File: src/rtl/fetch_stall_ctrl.sv
// fetch_stall_ctrl: PC / IF-ID register owner applying load-use stalls and branch flushes.
module fetch_stall_ctrl #(
    parameter logic [31:0] RESET_PC = 32'h0000_0000,
    parameter int          CNT_W    = 16
) (
    input  logic             clk_i,
    input  logic             rst_i,
    input  logic             start_i,
    input  logic             hazard_i,
    input  logic             flush_i,
    input  logic [31:0]      target_i,
    input  logic [31:0]      inst_i,
    output logic [31:0]      pc_o,
    output logic [31:0]      IF_ID_pc_o,
    output logic [31:0]      IF_ID_inst_o,
    output logic             IF_ID_valid_o,
    output logic             bubble_o,
    output logic [CNT_W-1:0] stall_cnt_o,
    output logic [CNT_W-1:0] flush_cnt_o
);
    typedef enum logic {IDLE, RUN} state_t;
    state_t             state_q, state_d;
    logic [31:0]        pc_q, pc_d, if_pc_q, if_pc_d, if_inst_q, if_inst_d;
    logic               if_valid_q, if_valid_d, stall_eff;
    logic [CNT_W-1:0]   stall_cnt_q, stall_cnt_d, flush_cnt_q, flush_cnt_d;

    // A hazard against a squashed nop has nothing to wait for, so it never stalls.
    assign stall_eff = (state_q == RUN) && hazard_i && if_valid_q;

    always_comb begin
        state_d     = state_q;
        pc_d        = pc_q;
        if_pc_d     = if_pc_q;
        if_inst_d   = if_inst_q;
        if_valid_d  = if_valid_q;
        stall_cnt_d = stall_cnt_q;
        flush_cnt_d = flush_cnt_q;
        if (state_q == IDLE) begin
            state_d = start_i ? RUN : IDLE;
        end else if (stall_eff) begin
            stall_cnt_d = stall_cnt_q + {{(CNT_W-1){1'b0}}, ~&stall_cnt_q};
        end else if (flush_i) begin
            pc_d        = target_i;
            if_pc_d     = 32'h0;
            if_inst_d   = 32'h0;
            if_valid_d  = 1'b0;
            flush_cnt_d = flush_cnt_q + {{(CNT_W-1){1'b0}}, ~&flush_cnt_q};
        end else begin
            pc_d       = pc_q + 32'd4;
            if_pc_d    = pc_q + 32'd4;
            if_inst_d  = inst_i;
            if_valid_d = 1'b1;
        end
    end

    always_ff @(posedge clk_i or posedge rst_i) begin
        if (rst_i) begin
            state_q     <= IDLE;
            pc_q        <= RESET_PC;
            if_pc_q     <= 32'h0;
            if_inst_q   <= 32'h0;
            if_valid_q  <= 1'b0;
            stall_cnt_q <= '0;
            flush_cnt_q <= '0;
        end else begin
            state_q     <= state_d;
            pc_q        <= pc_d;
            if_pc_q     <= if_pc_d;
            if_inst_q   <= if_inst_d;
            if_valid_q  <= if_valid_d;
            stall_cnt_q <= stall_cnt_d;
            flush_cnt_q <= flush_cnt_d;
        end
    end

    assign pc_o          = pc_q;
    assign IF_ID_pc_o    = if_pc_q;
    assign IF_ID_inst_o  = if_inst_q;
    assign IF_ID_valid_o = if_valid_q;
    assign bubble_o      = stall_eff;
    assign stall_cnt_o   = stall_cnt_q;
    assign flush_cnt_o   = flush_cnt_q;
endmodule

File: config.mk
export PLATFORM = asap7
export DESIGN_NAME = fetch_stall_ctrl
export DESIGN_NICKNAME = d
export VERILOG_FILES = /design/src/rtl/fetch_stall_ctrl.sv
export SDC_FILE = /design/constraint.sdc
export NUM_CORES = 1
export LEC_CHECK = 0
export ABC_AREA = 1
export CELL_PAD_IN_SITES_DETAIL_PLACEMENT = 1
export CELL_PAD_IN_SITES_GLOBAL_PLACEMENT = 2
export CORE_MARGIN = 1.5
export CORE_UTILIZATION = 45
export CORNER = BC
export CTS_CLUSTER_SIZE = 16
export DETAILED_ROUTE_END_ITERATION = 10
export DONT_BUFFER_PORTS = 1
export PLACE_DENSITY_LB_ADDON = 0.08
export SYNTH_ARGS = -nofsm -noshare
export SYNTH_HDL_FRONTEND = slang
export SYNTH_SLANG_ARGS = --single-unit
export TNS_END_PERCENT = 1
File: constraint.sdc
# times in ps, capacitances in fF
create_clock -name clk_i -period 860 [get_ports clk_i]
set_input_delay 172 -clock clk_i [delete_from_list [all_inputs] [get_ports clk_i]]
set_output_delay 172 -clock clk_i [all_outputs]
set_load 1 [all_outputs]
======== Word-level counts from Yosys, hierarchy flattened ========
Index checks and enable logic that the tools add are counted.
word-level totals
  register bits ........................... 130
  input bits .............................. 69
  output and inout port bits .............. 130
  logic and storage cells ................. 26
cells by class
  add/sub/neg operators ................... 3
  multiplexer cells ....................... 6
  bitwise gates (word level) .............. 1
  reductions and logical operators ........ 9
operators by type and width
  operator                 count
  $mux W32                 3
  $add A16 B1 Y16          2
  $add A32 B3 Y32 const B  1
  $reduce_and A16 Y1       2
  $reduce_and A2 Y1        2
  $mux W1                  3
  $reduce_and A3 Y1        1
  $logic_and A1 B1 Y1      2
  $logic_not A1 Y1         2
  $not A1 Y1               1

======== Longest topological paths before layout ========
Gate-level depths: netlist of the first run.
  word-level depth ........................ 4
  depth in mapped cells ................... 9
  depth with buffers taken out ............ 9

======== Least setup slack after synthesis of the first run ========
Ideal clock, no wire load.
  path type ............................... input-to-output
  from .................................... in hazard_i
  to ...................................... out bubble_o
  arrival time ............................ 205.1 ps
  required time ........................... 688.0 ps
  slack ................................... 482.9 ps
  stages .................................. 2
  path buffers ............................ 1
  cells stage by stage .................... AND3x1 BUFx6f
on the way
  cells in the longest elaborated chain, start to end .. 2
RTL lines
  what                               line  text
  from (decl)                        9     input logic hazard_i,
  $logic_and A1 B1 Y1 (2 in series)  28    assign stall_eff = (state_q == RUN) && hazard_i && if_valid_q;
  to (decl)                          17    output logic bubble_o,
Every way passes these cells.

======== Final worst setup path of the first run ========
  from .................................... in hazard_i
  to ...................................... reg if_pc_q[24] (netlist: IF_ID_pc_o[24])
on the way
  cells in the longest elaborated chain, start to end .. 4
RTL lines
  what                               line  text
  $logic_and A1 B1 Y1 (2 in series)  28
  $not A1 Y1 (no line)               -
  $reduce_and A2 Y1 (no line)        -
  to (signal assigned)               68    if_pc_q <= if_pc_d;
  to (decl)                          23    logic [31:0] pc_q, pc_d, if_pc_q, if_pc_d, if_inst_q, if_inst_d;
Every way passes these cells.
A chain may end at the register's enable or synchronous reset.

==> flow_metrics.env, run 1 <==
export IMPL_rrSetupSlack_ps=446
export IMPL_die_x_um=17.9
export IMPL_setup_viol=0
export IMPL_grt_pass1_vias=6094
export IMPL_synth_seq_cells=130
export IMPL_cp_required_ps=903
export IMPL_cpPeakStageDelay_ps=87
export IMPL_dr_pass1_iters=4
export IMPL_wl_m4_um=296
export IMPL_hpwl_mm=1.79
export IMPL_num_antenna_cells=0
export IMPL_cts_setup_buffers=0
export IMPL_clk_pin_slew_worst_paths_ps=12
export IMPL_seq_area_frac_synth_pct=49.1
export IMPL_cts_max_level=4
export IMPL_slew_viol_final=0
export IMPL_relSlewSlack_pct=37.0
export IMPL_cp_start_kind="input port"
export IMPL_crit_start="hazard_i"
export IMPL_critical_path_arrival_ps=513
export IMPL_hold_viol_final=0
export IMPL_cts_tree="done"
export IMPL_grt_pass1_wl_mm=3.56
export IMPL_core_um2=217
export IMPL_finalPower_w=0.000658
export IMPL_via_per_inst=6.99
export IMPL_numCtsBuffers=17
export IMPL_fmax_ghz=2.13
export IMPL_avgSynthCellArea_um2=0.150
export IMPL_r2r_start="IF_ID_valid_o$_DFFE_PP0P_"
export IMPL_fin_crit_ps=470
export IMPL_syn_area_um2=100
export IMPL_drt_iter0_markers=122
export IMPL_drive_above_1_share_pct=14.7
export IMPL_yosysWarnings=1
export IMPL_cp_cell_sequence="AO21x2 > BUFx3 > NOR2x2 > INVx2 > AO21x1 > OAI21x1"
export IMPL_min_period_over_period_pct=54.7
export IMPL_drc=0
export IMPL_cp_max_fo=55
export IMPL_synth_cell_types=38
export IMPL_criticalPathCategory="in -> reg"
export IMPL_placement_io_buffers=0
export IMPL_cts_root_buf="BUFx4"
export IMPL_r2r_end="IF_ID_pc_o[24]$_DFFE_PP0P_"
export IMPL_final_setup_tns_ps=0
export IMPL_grt_max_degree=72
export IMPL_wl_m3_mm=1.04
export IMPL_vias=6405
export IMPL_ant_nets=0
export IMPL_rsz0062_at_grt="false"
export IMPL_start_util_pct=46.1
export IMPL_rows=54
export IMPL_layout_common_cells="131 x INVx1, 130 x DFFASRHQNx1, 130 x TIEHIx1"
export IMPL_grt_overflow_total=0
export IMPL_ioPinCount=199
export IMPL_end_kind="register"
export IMPL_wirelength_mm=2.35
export IMPL_irDropWorstVdd_v=0.00157
export IMPL_flow_area_growth_from_synthesis_pct=12.1
export IMPL_die_h_um=17.9
export IMPL_status="completed"
export IMPL_fin_skew_ps=4.44
export IMPL_slowest_stage="NOR2x2"
export IMPL_clk_path_buf_depth=2
export IMPL_p_leak_nw=48.0
export IMPL_wl_per_cell_um=2.57
export IMPL_die_area_um2=321
export IMPL_netlist_instances=667
export IMPL_cts_sinks=130
export IMPL_gp_congestion=0.557
export IMPL_insertion_delay_ps=63
export IMPL_ctsHoldBuffers=0
export IMPL_reg2regPathDepth=7
export IMPL_dp_cells=884
export IMPL_ctsResizeCount=0
export IMPL_final_nets=864
export IMPL_final_core_util_pct=51.7
export IMPL_tightest_slew_ps=202
export IMPL_m2_length_um=851
export IMPL_layout_commonest_cell="INVx1"
export IMPL_power_density_nw_per_um2=5850
export IMPL_endpoint="IF_ID_pc_o[24]$_DFFE_PP0P_"
export IMPL_grt_usage_pct=8.82
export IMPL_max_cap_viol_count=0
export IMPL_hold_class="reg -> reg"
export IMPL_fin_cells=916
-- state kept, by name, indices dropped and copies added (netlist names) --
| signal | count |
|---|---|
| IF_ID_pc_o | 32 |
| state_q | 1 |
| flush_cnt_o | 16 |
| pc_o | 32 |
| IF_ID_valid_o | 1 |
| IF_ID_inst_o | 32 |
| stall_cnt_o | 16 |
-- logic make-up (layout without fill, tap and decap cells) --
kind of cell | count (synthesis) | in the layout | share of synthesized area, %
buf+inv | 167 | 179 | 8.64
other cells | 1 | 130 | 0.0436
compound gates | 149 | 149 | 18.4
flops | 130 | 130 | 49.1
xor+xnor | 28 | 28 | 4.58
simple gates | 192 | 192 | 19.2
-- worst max-delay path: cells and delay by family --
family | cells | cell delay, ps
AO/OA/AOI/OAI | 3 | 91
buffers and inverters | 2 | 126
AND/OR/NAND/NOR | 1 | 87
-- per-stage QoR --
| step | setup slack [ps] | hold WS (ps) | cell area (um^2) |
|---|---|---|---|
| after detailed placement | 335 | 38.4 | 107 |
| final | 390 | 38.3 | 112 |
| after global placement | 337 | 38.3 | 107 |
| after floorplan | 446 | 36.9 | 106 |
| after global routing | 376 | 39.2 | 112 |
| after CTS | 396 | 38.6 | 112 |
-- cells in the mapped netlist, drive strengths merged --
| cell type | instances | area (um^2) |
|---|---|---|
| OR4 | 5 | 0.525 |
| OA21 | 2 | 0.204 |
| OR2 | 5 | 0.437 |
| NAND3 | 6 | 1.22 |
| BUF | 22 | 2.08 |
| AO21 | 20 | 1.76 |
| INV | 145 | 6.58 |
| AND3 | 30 | 2.86 |
| OA22 | 1 | 0.146 |
| AO22 | 36 | 4.72 |
| TIEHI | 1 | 0.0437 |
| NOR3 | 5 | 0.802 |
| DFFASRHQN | 130 | 49.3 |
| XOR2 | 28 | 4.59 |
| AND4 | 4 | 0.408 |
| OAI21 | 35 | 4.08 |
| OAI22 | 9 | 1.31 |
| OR5 | 1 | 0.117 |
| AND2 | 23 | 2.25 |
| AO221 | 5 | 0.729 |
| AOI22 | 24 | 3.50 |
| NAND2 | 57 | 5.22 |
| NOR2 | 56 | 5.42 |
| AOI21 | 17 | 1.98 |
-- cell type report --
| class | instances | area [um^2] |
|---|---|---|
| fillers | 1430 | 105 |
| clock buffers | 19 | 3.83 |
| flip-flops and latches | 130 | 49.3 |
| well taps | 108 | 3.15 |
| tie cells | 130 | 5.69 |
| multi-input cells | 369 | 42.3 |
| repair buffers | 2 | 0.175 |
| clock inverters | 13 | 1.40 |
| inverters | 145 | 6.60 |
-- where the power goes --
group          switching, W  internal [W]
Sequential        0.0000328      0.000223
Clock              0.000106      0.000135
Combinational      0.000104     0.0000572
Total              0.000242      0.000415
-- how the worst min path moves through the flow --
| stage | from | cells after the start | to |
|---|---|---|---|
| detailed placement | IF_ID_pc_o[20]$_DFFE_PP0P_ | 1 | IF_ID_pc_o[20]$_DFFE_PP0P_ |
| floorplan | IF_ID_pc_o[20]$_DFFE_PP0P_ | 1 | IF_ID_pc_o[20]$_DFFE_PP0P_ |
| global placement | IF_ID_pc_o[8]$_DFFE_PP0P_ | 1 | IF_ID_pc_o[8]$_DFFE_PP0P_ |
| global route | IF_ID_pc_o[20]$_DFFE_PP0P_ | 1 | IF_ID_pc_o[20]$_DFFE_PP0P_ |
| finish | IF_ID_pc_o[8]$_DFFE_PP0P_ | 1 | IF_ID_pc_o[8]$_DFFE_PP0P_ |
| CTS | IF_ID_pc_o[20]$_DFFE_PP0P_ | 1 | IF_ID_pc_o[20]$_DFFE_PP0P_ |
-- layer usage --
layer | track usage (%) | up-vias
M7 | 0 | -
M1 | - | 2247
M4 | 4.87 | 129
M3 | 16.3 | 408
M2 | 18.7 | 3619
M6 | 0 | 0
M5 | 3.87 | 2
(Power assumes the default switching activity.)
==> run 2, diff against run 1 <==
--- a/config.mk
+++ b/config.mk
@@ -5,11 +5,11 @@
 export SDC_FILE = /design/constraint.sdc
 export NUM_CORES = 1
 export LEC_CHECK = 0
-export ABC_AREA = 1
+export ABC_AREA = 0
 export CELL_PAD_IN_SITES_DETAIL_PLACEMENT = 1
 export CELL_PAD_IN_SITES_GLOBAL_PLACEMENT = 2
 export CORE_MARGIN = 1.5
-export CORE_UTILIZATION = 45
+export CORE_UTILIZATION = 37
 export CORNER = BC
 export CTS_CLUSTER_SIZE = 16
 export DETAILED_ROUTE_END_ITERATION = 10
==> constraint.sdc (replaced) <==
# times in ps, capacitances in fF
create_clock -name clk_i -period 410 [get_ports clk_i]
set_input_delay 82 -clock clk_i [delete_from_list [all_inputs] [get_ports clk_i]]
set_output_delay 82 -clock clk_i [all_outputs]
set_load 1 [all_outputs]
==> flow_metrics.env, run 2 <==
export IMPL_status="completed"
export IMPL_reg2regPathDepth=5
export IMPL_ys_top_cells_by_area="DFFASRHQNx1 50%, INVx1 6.3%, AO21x1 5.3%"
export IMPL_wl_per_cell_um=2.80
export IMPL_start_util_pct=38.0
export IMPL_yosys_area_top_type="DFFASRHQNx1"
export IMPL_yosys_top_cells_count="142 x INVx1, 130 x DFFASRHQNx1, 60 x AO21x1, 40 x BUFx2"
export IMPL_p_seq_share_pct=39.8
export IMPL_cts_setup_buffers=0
export IMPL_slowest_stage="OR5x1"
export IMPL_path_buf_inv=0
export IMPL_dr_pass1_iters=4
export IMPL_r2r_start="pc_o[5]$_DFFE_PP0P_"
export IMPL_netlist_instances=689
export IMPL_cp_cell_sequence="OR5x1 > OR4x1 > OR4x1 > XNOR2x1 > AO222x2"
export IMPL_fin_skew_ps=4.84
export IMPL_synth_cell_types=35
export IMPL_flow_area_growth_from_synthesis_pct=12.5
export IMPL_async_flop_share_pct=100
export IMPL_syn_area_um2=98.5
export IMPL_p_int_w=0.000910
export IMPL_yosysMostFrequentCell="INVx1"
export IMPL_r2r_end="pc_o[26]$_DFFE_PP0P_"
export IMPL_gp_congestion=0.549
export IMPL_end_kind="register"
export IMPL_max_cap_viol_count=0
export IMPL_cts_tree="done"
export IMPL_die_area_um2=373
export IMPL_clkPwrFrac_pct=38.3
export IMPL_hold_viol_final=0
export IMPL_fmax_ghz=3.42
export IMPL_core_um2=259
export IMPL_switching_share_pct=34.2
export IMPL_layout_commonest_cell="INVx1"
export IMPL_rows=59
export IMPL_tightest_slew_ps=166
export IMPL_die_h_um=19.3
export IMPL_fin_cells=932
export IMPL_fin_crit_ps=292
export IMPL_hold_class="in -> async"
export IMPL_drive_above_1_share_pct=15.1
export IMPL_drt_iter0_markers=152
export IMPL_cp_max_fo=13
export IMPL_irDropWorstVdd_v=0.00315
export IMPL_critical_path_arrival_ps=348
export IMPL_placement_io_buffers=0
export IMPL_cp_start_kind="register"
export IMPL_numCtsBuffers=17
export IMPL_criticalPathCategory="reg -> reg"
export IMPL_wl_m3_mm=1.17
export IMPL_hpwl_mm=1.91
export IMPL_yosysWarnings=1
export IMPL_seq_area_frac_synth_pct=50.0
export IMPL_clk_pin_slew_worst_paths_ps=12
export IMPL_path_delay_family="simple AND/OR/NAND/NOR gates"
export IMPL_endpoint="pc_o[26]$_DFFE_PP0P_"
export IMPL_grt_pass1_wl_mm=3.81
export IMPL_final_nets=870
export IMPL_cpPeakStageDelay_ps=65
export IMPL_ioPinCount=199
export IMPL_ant_nets=0
export IMPL_final_seq_area_um2=49.3
export IMPL_final_setup_tns_ps=0
export IMPL_power_density_nw_per_um2=12500
export IMPL_m2_length_um=955
export IMPL_vias=6834
export IMPL_slew_viol_final=0
export IMPL_synth_top_area_share_pct=50.0
export IMPL_drc=0
export IMPL_cts_max_level=4
export IMPL_wirelength_mm=2.61
export IMPL_grt_overflow_total=0
export IMPL_synth_seq_cells=130
export IMPL_fillCellCount=1581
export IMPL_grt_max_degree=60
export IMPL_ctsHoldBuffers=0
export IMPL_pwr_share_comb_pct=21.9
export IMPL_num_antenna_cells=0
export IMPL_cts_root_buf="BUFx4"
export IMPL_grt_pass1_vias=6327
export IMPL_wl_m4_um=293
export IMPL_avgSynthCellArea_um2=0.143
export IMPL_p_leak_nw=49.1
export IMPL_die_x_um=19.3
export IMPL_rsz0062_at_grt="false"
export IMPL_clk_path_buf_depth=2
export IMPL_ctsResizeCount=0
export IMPL_dp_cells=900
export IMPL_grt_usage_pct=8.26
export IMPL_via_per_inst=7.33
export IMPL_cp_required_ps=466
export IMPL_ys_dominant_reg_cell="DFFASRHQNx1"
export IMPL_cp_common_cell="OR4x1"
export IMPL_setup_viol=0
export IMPL_min_period_over_period_pct=71.3
export IMPL_insertion_delay_ps=63
export IMPL_relSlewSlack_pct=48.2
export IMPL_layout_common_cells="140 x INVx1, 130 x DFFASRHQNx1, 130 x TIEHIx1"
export IMPL_power_switching_w=0.000472
export IMPL_crit_start="pc_o[5]$_DFFE_PP0P_"
export IMPL_multi_input_area_um2=39.8
export IMPL_rrSetupSlack_ps=118
export IMPL_cts_sinks=130
export IMPL_cp_depth=5
## run 2: worst register-to-register path, stage by stage, from the launching register on
cell         delay (ps)
DFFASRHQNx1          56
OR5x1                65
OR4x1                62
OR4x1                49
XNOR2x1              23
AO222x2              31
## run 2: power by group through the flow
stage | clock (W) | combinational [W] | sequential (W)
floorplan | 0 | 0.000283 | 0.000543
global placement | 0 | 0.000306 | 0.000557
detailed placement | 0 | 0.000308 | 0.000558
CTS | 0.000536 | 0.000310 | 0.000550
global route | 0.000551 | 0.000324 | 0.000555
finish | 0.000529 | 0.000303 | 0.000550
## run 2: through the flow
stage	util, %	total power [W]	instance area, um^2	worst slack (ps)	hold slack (ps)
2_1_floorplan	-	0.000826	104	86.0	36.9
3_3_place_gp	40.6	0.000863	105	125	38.2
3_5_place_dp	40.6	0.000867	105	123	38.5
4_1_cts	42.8	0.00140	111	119	16.9
5_1_grt	42.8	0.00143	111	109	16.0
6_report	42.8	0.00138	111	118	18.1
## run 2: layer usage
metal	GRT usage (%)	vias to the layer above	part of all wire, %
M7	0	-	0
M6	0	0	0
M5	3.51	0	7.6
M4	4.75	153	11
M3	15.4	384	45
M2	17.3	3880	37
M1	-	2417	-
## run 2: worst min-delay path by stage
stage	from	end	slack, ps
final	rst_i	pc_o[0]$_DFFE_PP0P_	18
after floorplan	IF_ID_pc_o[0]$_DFFE_PP0P_	IF_ID_pc_o[0]$_DFFE_PP0P_	37
after global placement	IF_ID_pc_o[10]$_DFFE_PP0P_	IF_ID_pc_o[10]$_DFFE_PP0P_	38
after detailed placement	IF_ID_pc_o[10]$_DFFE_PP0P_	IF_ID_pc_o[10]$_DFFE_PP0P_	38
after CTS	target_i[10]	pc_o[10]$_DFFE_PP0P_	17
after global routing	target_i[10]	pc_o[10]$_DFFE_PP0P_	16
## run 2: area by class of cell
type                            instances  share of cell area, %
Clock inverter                         11                   1.35
Timing Repair Buffer                    6                  0.579
Clock buffer                           21                   3.78
Multi-Input combinational cell        374                   36.0
Sequential cell                       130                   44.5
Tie cell                              130                   5.13
Tap cell                              118                   3.10
Inverter                              142                   5.64
## run 2: kinds of logic after synthesis
| logic type | count (synthesis) | synth area share [%] |
|---|---|---|
| AND/OR/NAND/NOR | 187 | 17.9 |
| AO/OA/AOI/OAI | 155 | 17.3 |
| flip-flops | 130 | 50.0 |
| buffers and inverters | 184 | 9.50 |
| other | 1 | 0.0444 |
| XOR/XNOR | 32 | 5.24 |
==> run 3, diff against run 2 <==
==> constraint.sdc (replaced) <==
# times in ps, capacitances in fF
create_clock -name clk_i -period 245 [get_ports clk_i]
set_input_delay 49 -clock clk_i [delete_from_list [all_inputs] [get_ports clk_i]]
set_output_delay 49 -clock clk_i [all_outputs]
set_load 1 [all_outputs]
==> flow_metrics.env, run 3 (same netlist as run 2, synthesis figures left out) <==
export IMPL_cp_max_fo=7
export IMPL_hold_class="in -> reg"
export IMPL_num_antenna_cells=0
export IMPL_grt_pass1_vias=7200
export IMPL_irDropWorstVdd_v=0.00558
export IMPL_hold_viol_final=0
export IMPL_cp_start_kind="register"
export IMPL_r2r_end="pc_o[17]$_DFFE_PP0P_"
export IMPL_ant_nets=0
export IMPL_pwr_share_comb_pct=26.6
export IMPL_dr_pass1_iters=4
export IMPL_wirelength_mm=2.75
export IMPL_drive_above_1_share_pct=25.0
export IMPL_via_per_inst=7.09
export IMPL_slew_viol_final=0
export IMPL_grt_pass1_wl_mm=4.10
export IMPL_die_h_um=19.3
export IMPL_cts_tree="done"
export IMPL_path_buf_inv=1
export IMPL_reg2regPathDepth=6
export IMPL_fmax_ghz=4.17
export IMPL_p_int_w=0.00162
export IMPL_status="completed"
export IMPL_relSlewSlack_pct=64.3
export IMPL_final_setup_tns_ps=0
export IMPL_hpwl_mm=2.03
export IMPL_critical_path_arrival_ps=286
export IMPL_start_util_pct=38.0
export IMPL_placement_io_buffers=0
export IMPL_rsz0062_at_grt="false"
export IMPL_ioPinCount=199
export IMPL_r2r_start="pc_o[12]$_DFFE_PP0P_"
export IMPL_vias=7362
export IMPL_p_leak_nw=55.6
export IMPL_grt_overflow_total=0
export IMPL_cpPeakStageDelay_ps=50
export IMPL_fin_crit_ps=240
export IMPL_clkPwrFrac_pct=36.6
export IMPL_drt_iter0_markers=149
export IMPL_setup_viol=0
export IMPL_die_area_um2=373
export IMPL_hold_depth=2
export IMPL_clk_pin_slew_worst_paths_ps=11
export IMPL_final_nets=978
export IMPL_ctsResizeCount=0
export IMPL_p_seq_share_pct=36.8
export IMPL_cp_cell_sequence="OR5x1 > OR5x1 > BUFx3 > OR5x1 > AOI21x1 > AO21x1"
export IMPL_cp_depth=6
export IMPL_switching_share_pct=32.3
export IMPL_numCtsBuffers=17
export IMPL_cp_required_ps=291
export IMPL_worstHoldStart="target_i[26]"
export IMPL_core_um2=259
export IMPL_cts_root_buf="BUFx4"
export IMPL_cts_max_level=4
export IMPL_grt_usage_pct=8.74
export IMPL_flow_area_growth_from_synthesis_pct=20.9
export IMPL_die_x_um=19.3
export IMPL_finalPower_w=0.00240
export IMPL_layout_common_cells="140 x INVx1, 130 x DFFASRHQNx1, 130 x TIEHIx1"
export IMPL_path_delay_family="simple AND/OR/NAND/NOR gates"
export IMPL_min_period_over_period_pct=98.0
export IMPL_layout_commonest_cell="INVx1"
export IMPL_grt_max_degree=57
export IMPL_end_kind="register"
export IMPL_cp_common_cell="OR5x1"
export IMPL_gp_congestion=0.557
export IMPL_criticalPathCategory="reg -> reg"
export IMPL_wl_per_cell_um=2.65
export IMPL_rows=59
export IMPL_clk_path_buf_depth=2
export IMPL_power_density_nw_per_um2=20200
export IMPL_rrSetupSlack_ps=5
export IMPL_max_cap_viol_count=0
export IMPL_fin_skew_ps=5.13
export IMPL_min_to="pc_o[26]$_DFFE_PP0P_"
export IMPL_insertion_delay_ps=62
export IMPL_fillCellCount=1679
export IMPL_drc=0
export IMPL_tightest_slew_ps=114
export IMPL_cts_sinks=130
export IMPL_slowest_stage="OR5x1"
export IMPL_power_switching_w=0.000776
[run 3: area by class of cell]
| class | count | area [um^2] | share of cell area [%] |
|---|---|---|---|
| clock buffers | 25 | 4.69 | 3.94 |
| flip-flops and latches | 130 | 49.3 | 41.4 |
| multi-input cells | 374 | 39.8 | 33.5 |
| repair buffers | 114 | 9.35 | 7.85 |
| clock inverters | 6 | 0.510 | 0.429 |
| tie cells | 130 | 5.69 | 4.78 |
| inverters | 142 | 6.25 | 5.25 |
| well taps | 118 | 3.44 | 2.89 |
[run 3: what timing repair did]
item / 4_1_cts / 5_1_grt
setup buffers: 0 / 2
hold endpoints to repair: 89 / 7
setup endpoints to repair: 0 / 4
hold buffers: 61 / 6
[run 3: power by group through the flow]
stage	clock, W	sequential (W)	combinational, W
after floorplan	0	0.000906	0.000474
after global placement	0	0.000895	0.000605
after detailed placement	0	0.000897	0.000614
after CTS	0.000891	0.000885	0.000640
after global routing	0.000915	0.000892	0.000676
final	0.000879	0.000883	0.000638
[run 3: worst max path at each step]
stage                                 to                  from  slack [ps]
floorplan           pc_o[26]$_DFFE_PP0P_   pc_o[5]$_DFFE_PP0P_          11
global placement    pc_o[17]$_DFFE_PP0P_   pc_o[2]$_DFFE_PP0P_           9
detailed placement  pc_o[17]$_DFFE_PP0P_   pc_o[2]$_DFFE_PP0P_           6
CTS                 pc_o[17]$_DFFE_PP0P_   pc_o[2]$_DFFE_PP0P_           3
global route        pc_o[17]$_DFFE_PP0P_  pc_o[12]$_DFFE_PP0P_         0.7
finish              pc_o[17]$_DFFE_PP0P_  pc_o[12]$_DFFE_PP0P_           5
[run 3: worst reg2reg max path: stages (launching register included)]
cell and delay (ps):
DFFASRHQNx1 42, OR5x1 50, OR5x1 48, BUFx3 25
OR5x1 37, AOI21x1 10, AO21x1 13
[run 3: routing by layer]
layer / global-route usage, % / vias up / wire (um)
M1: - / 2632 / -
M2: 18.1 / 4146 / 955
M3: 17.3 / 442 / 1300
M4: 4.24 / 142 / 307
M5: 3.26 / 0 / 187
M6: 0 / 0 / 0
M7: 0 / - / 0
[run 3: metrics by stage]
stage / cell area [um^2] / setup slack [ps] / util, % / hold slack (ps) / cells
floorplan: 104 / 11.0 / - / 36.9 / 818
global placement: 109 / 9.17 / 42.0 / 38.1 / 939
detailed placement: 109 / 5.75 / 42.0 / 38.5 / 939
CTS: 118 / 2.82 / 45.7 / 0.724 / 1031
global route: 119 / 0.696 / 46.0 / 0.118 / 1039
finish: 119 / 4.92 / 46.0 / 3.40 / 1039
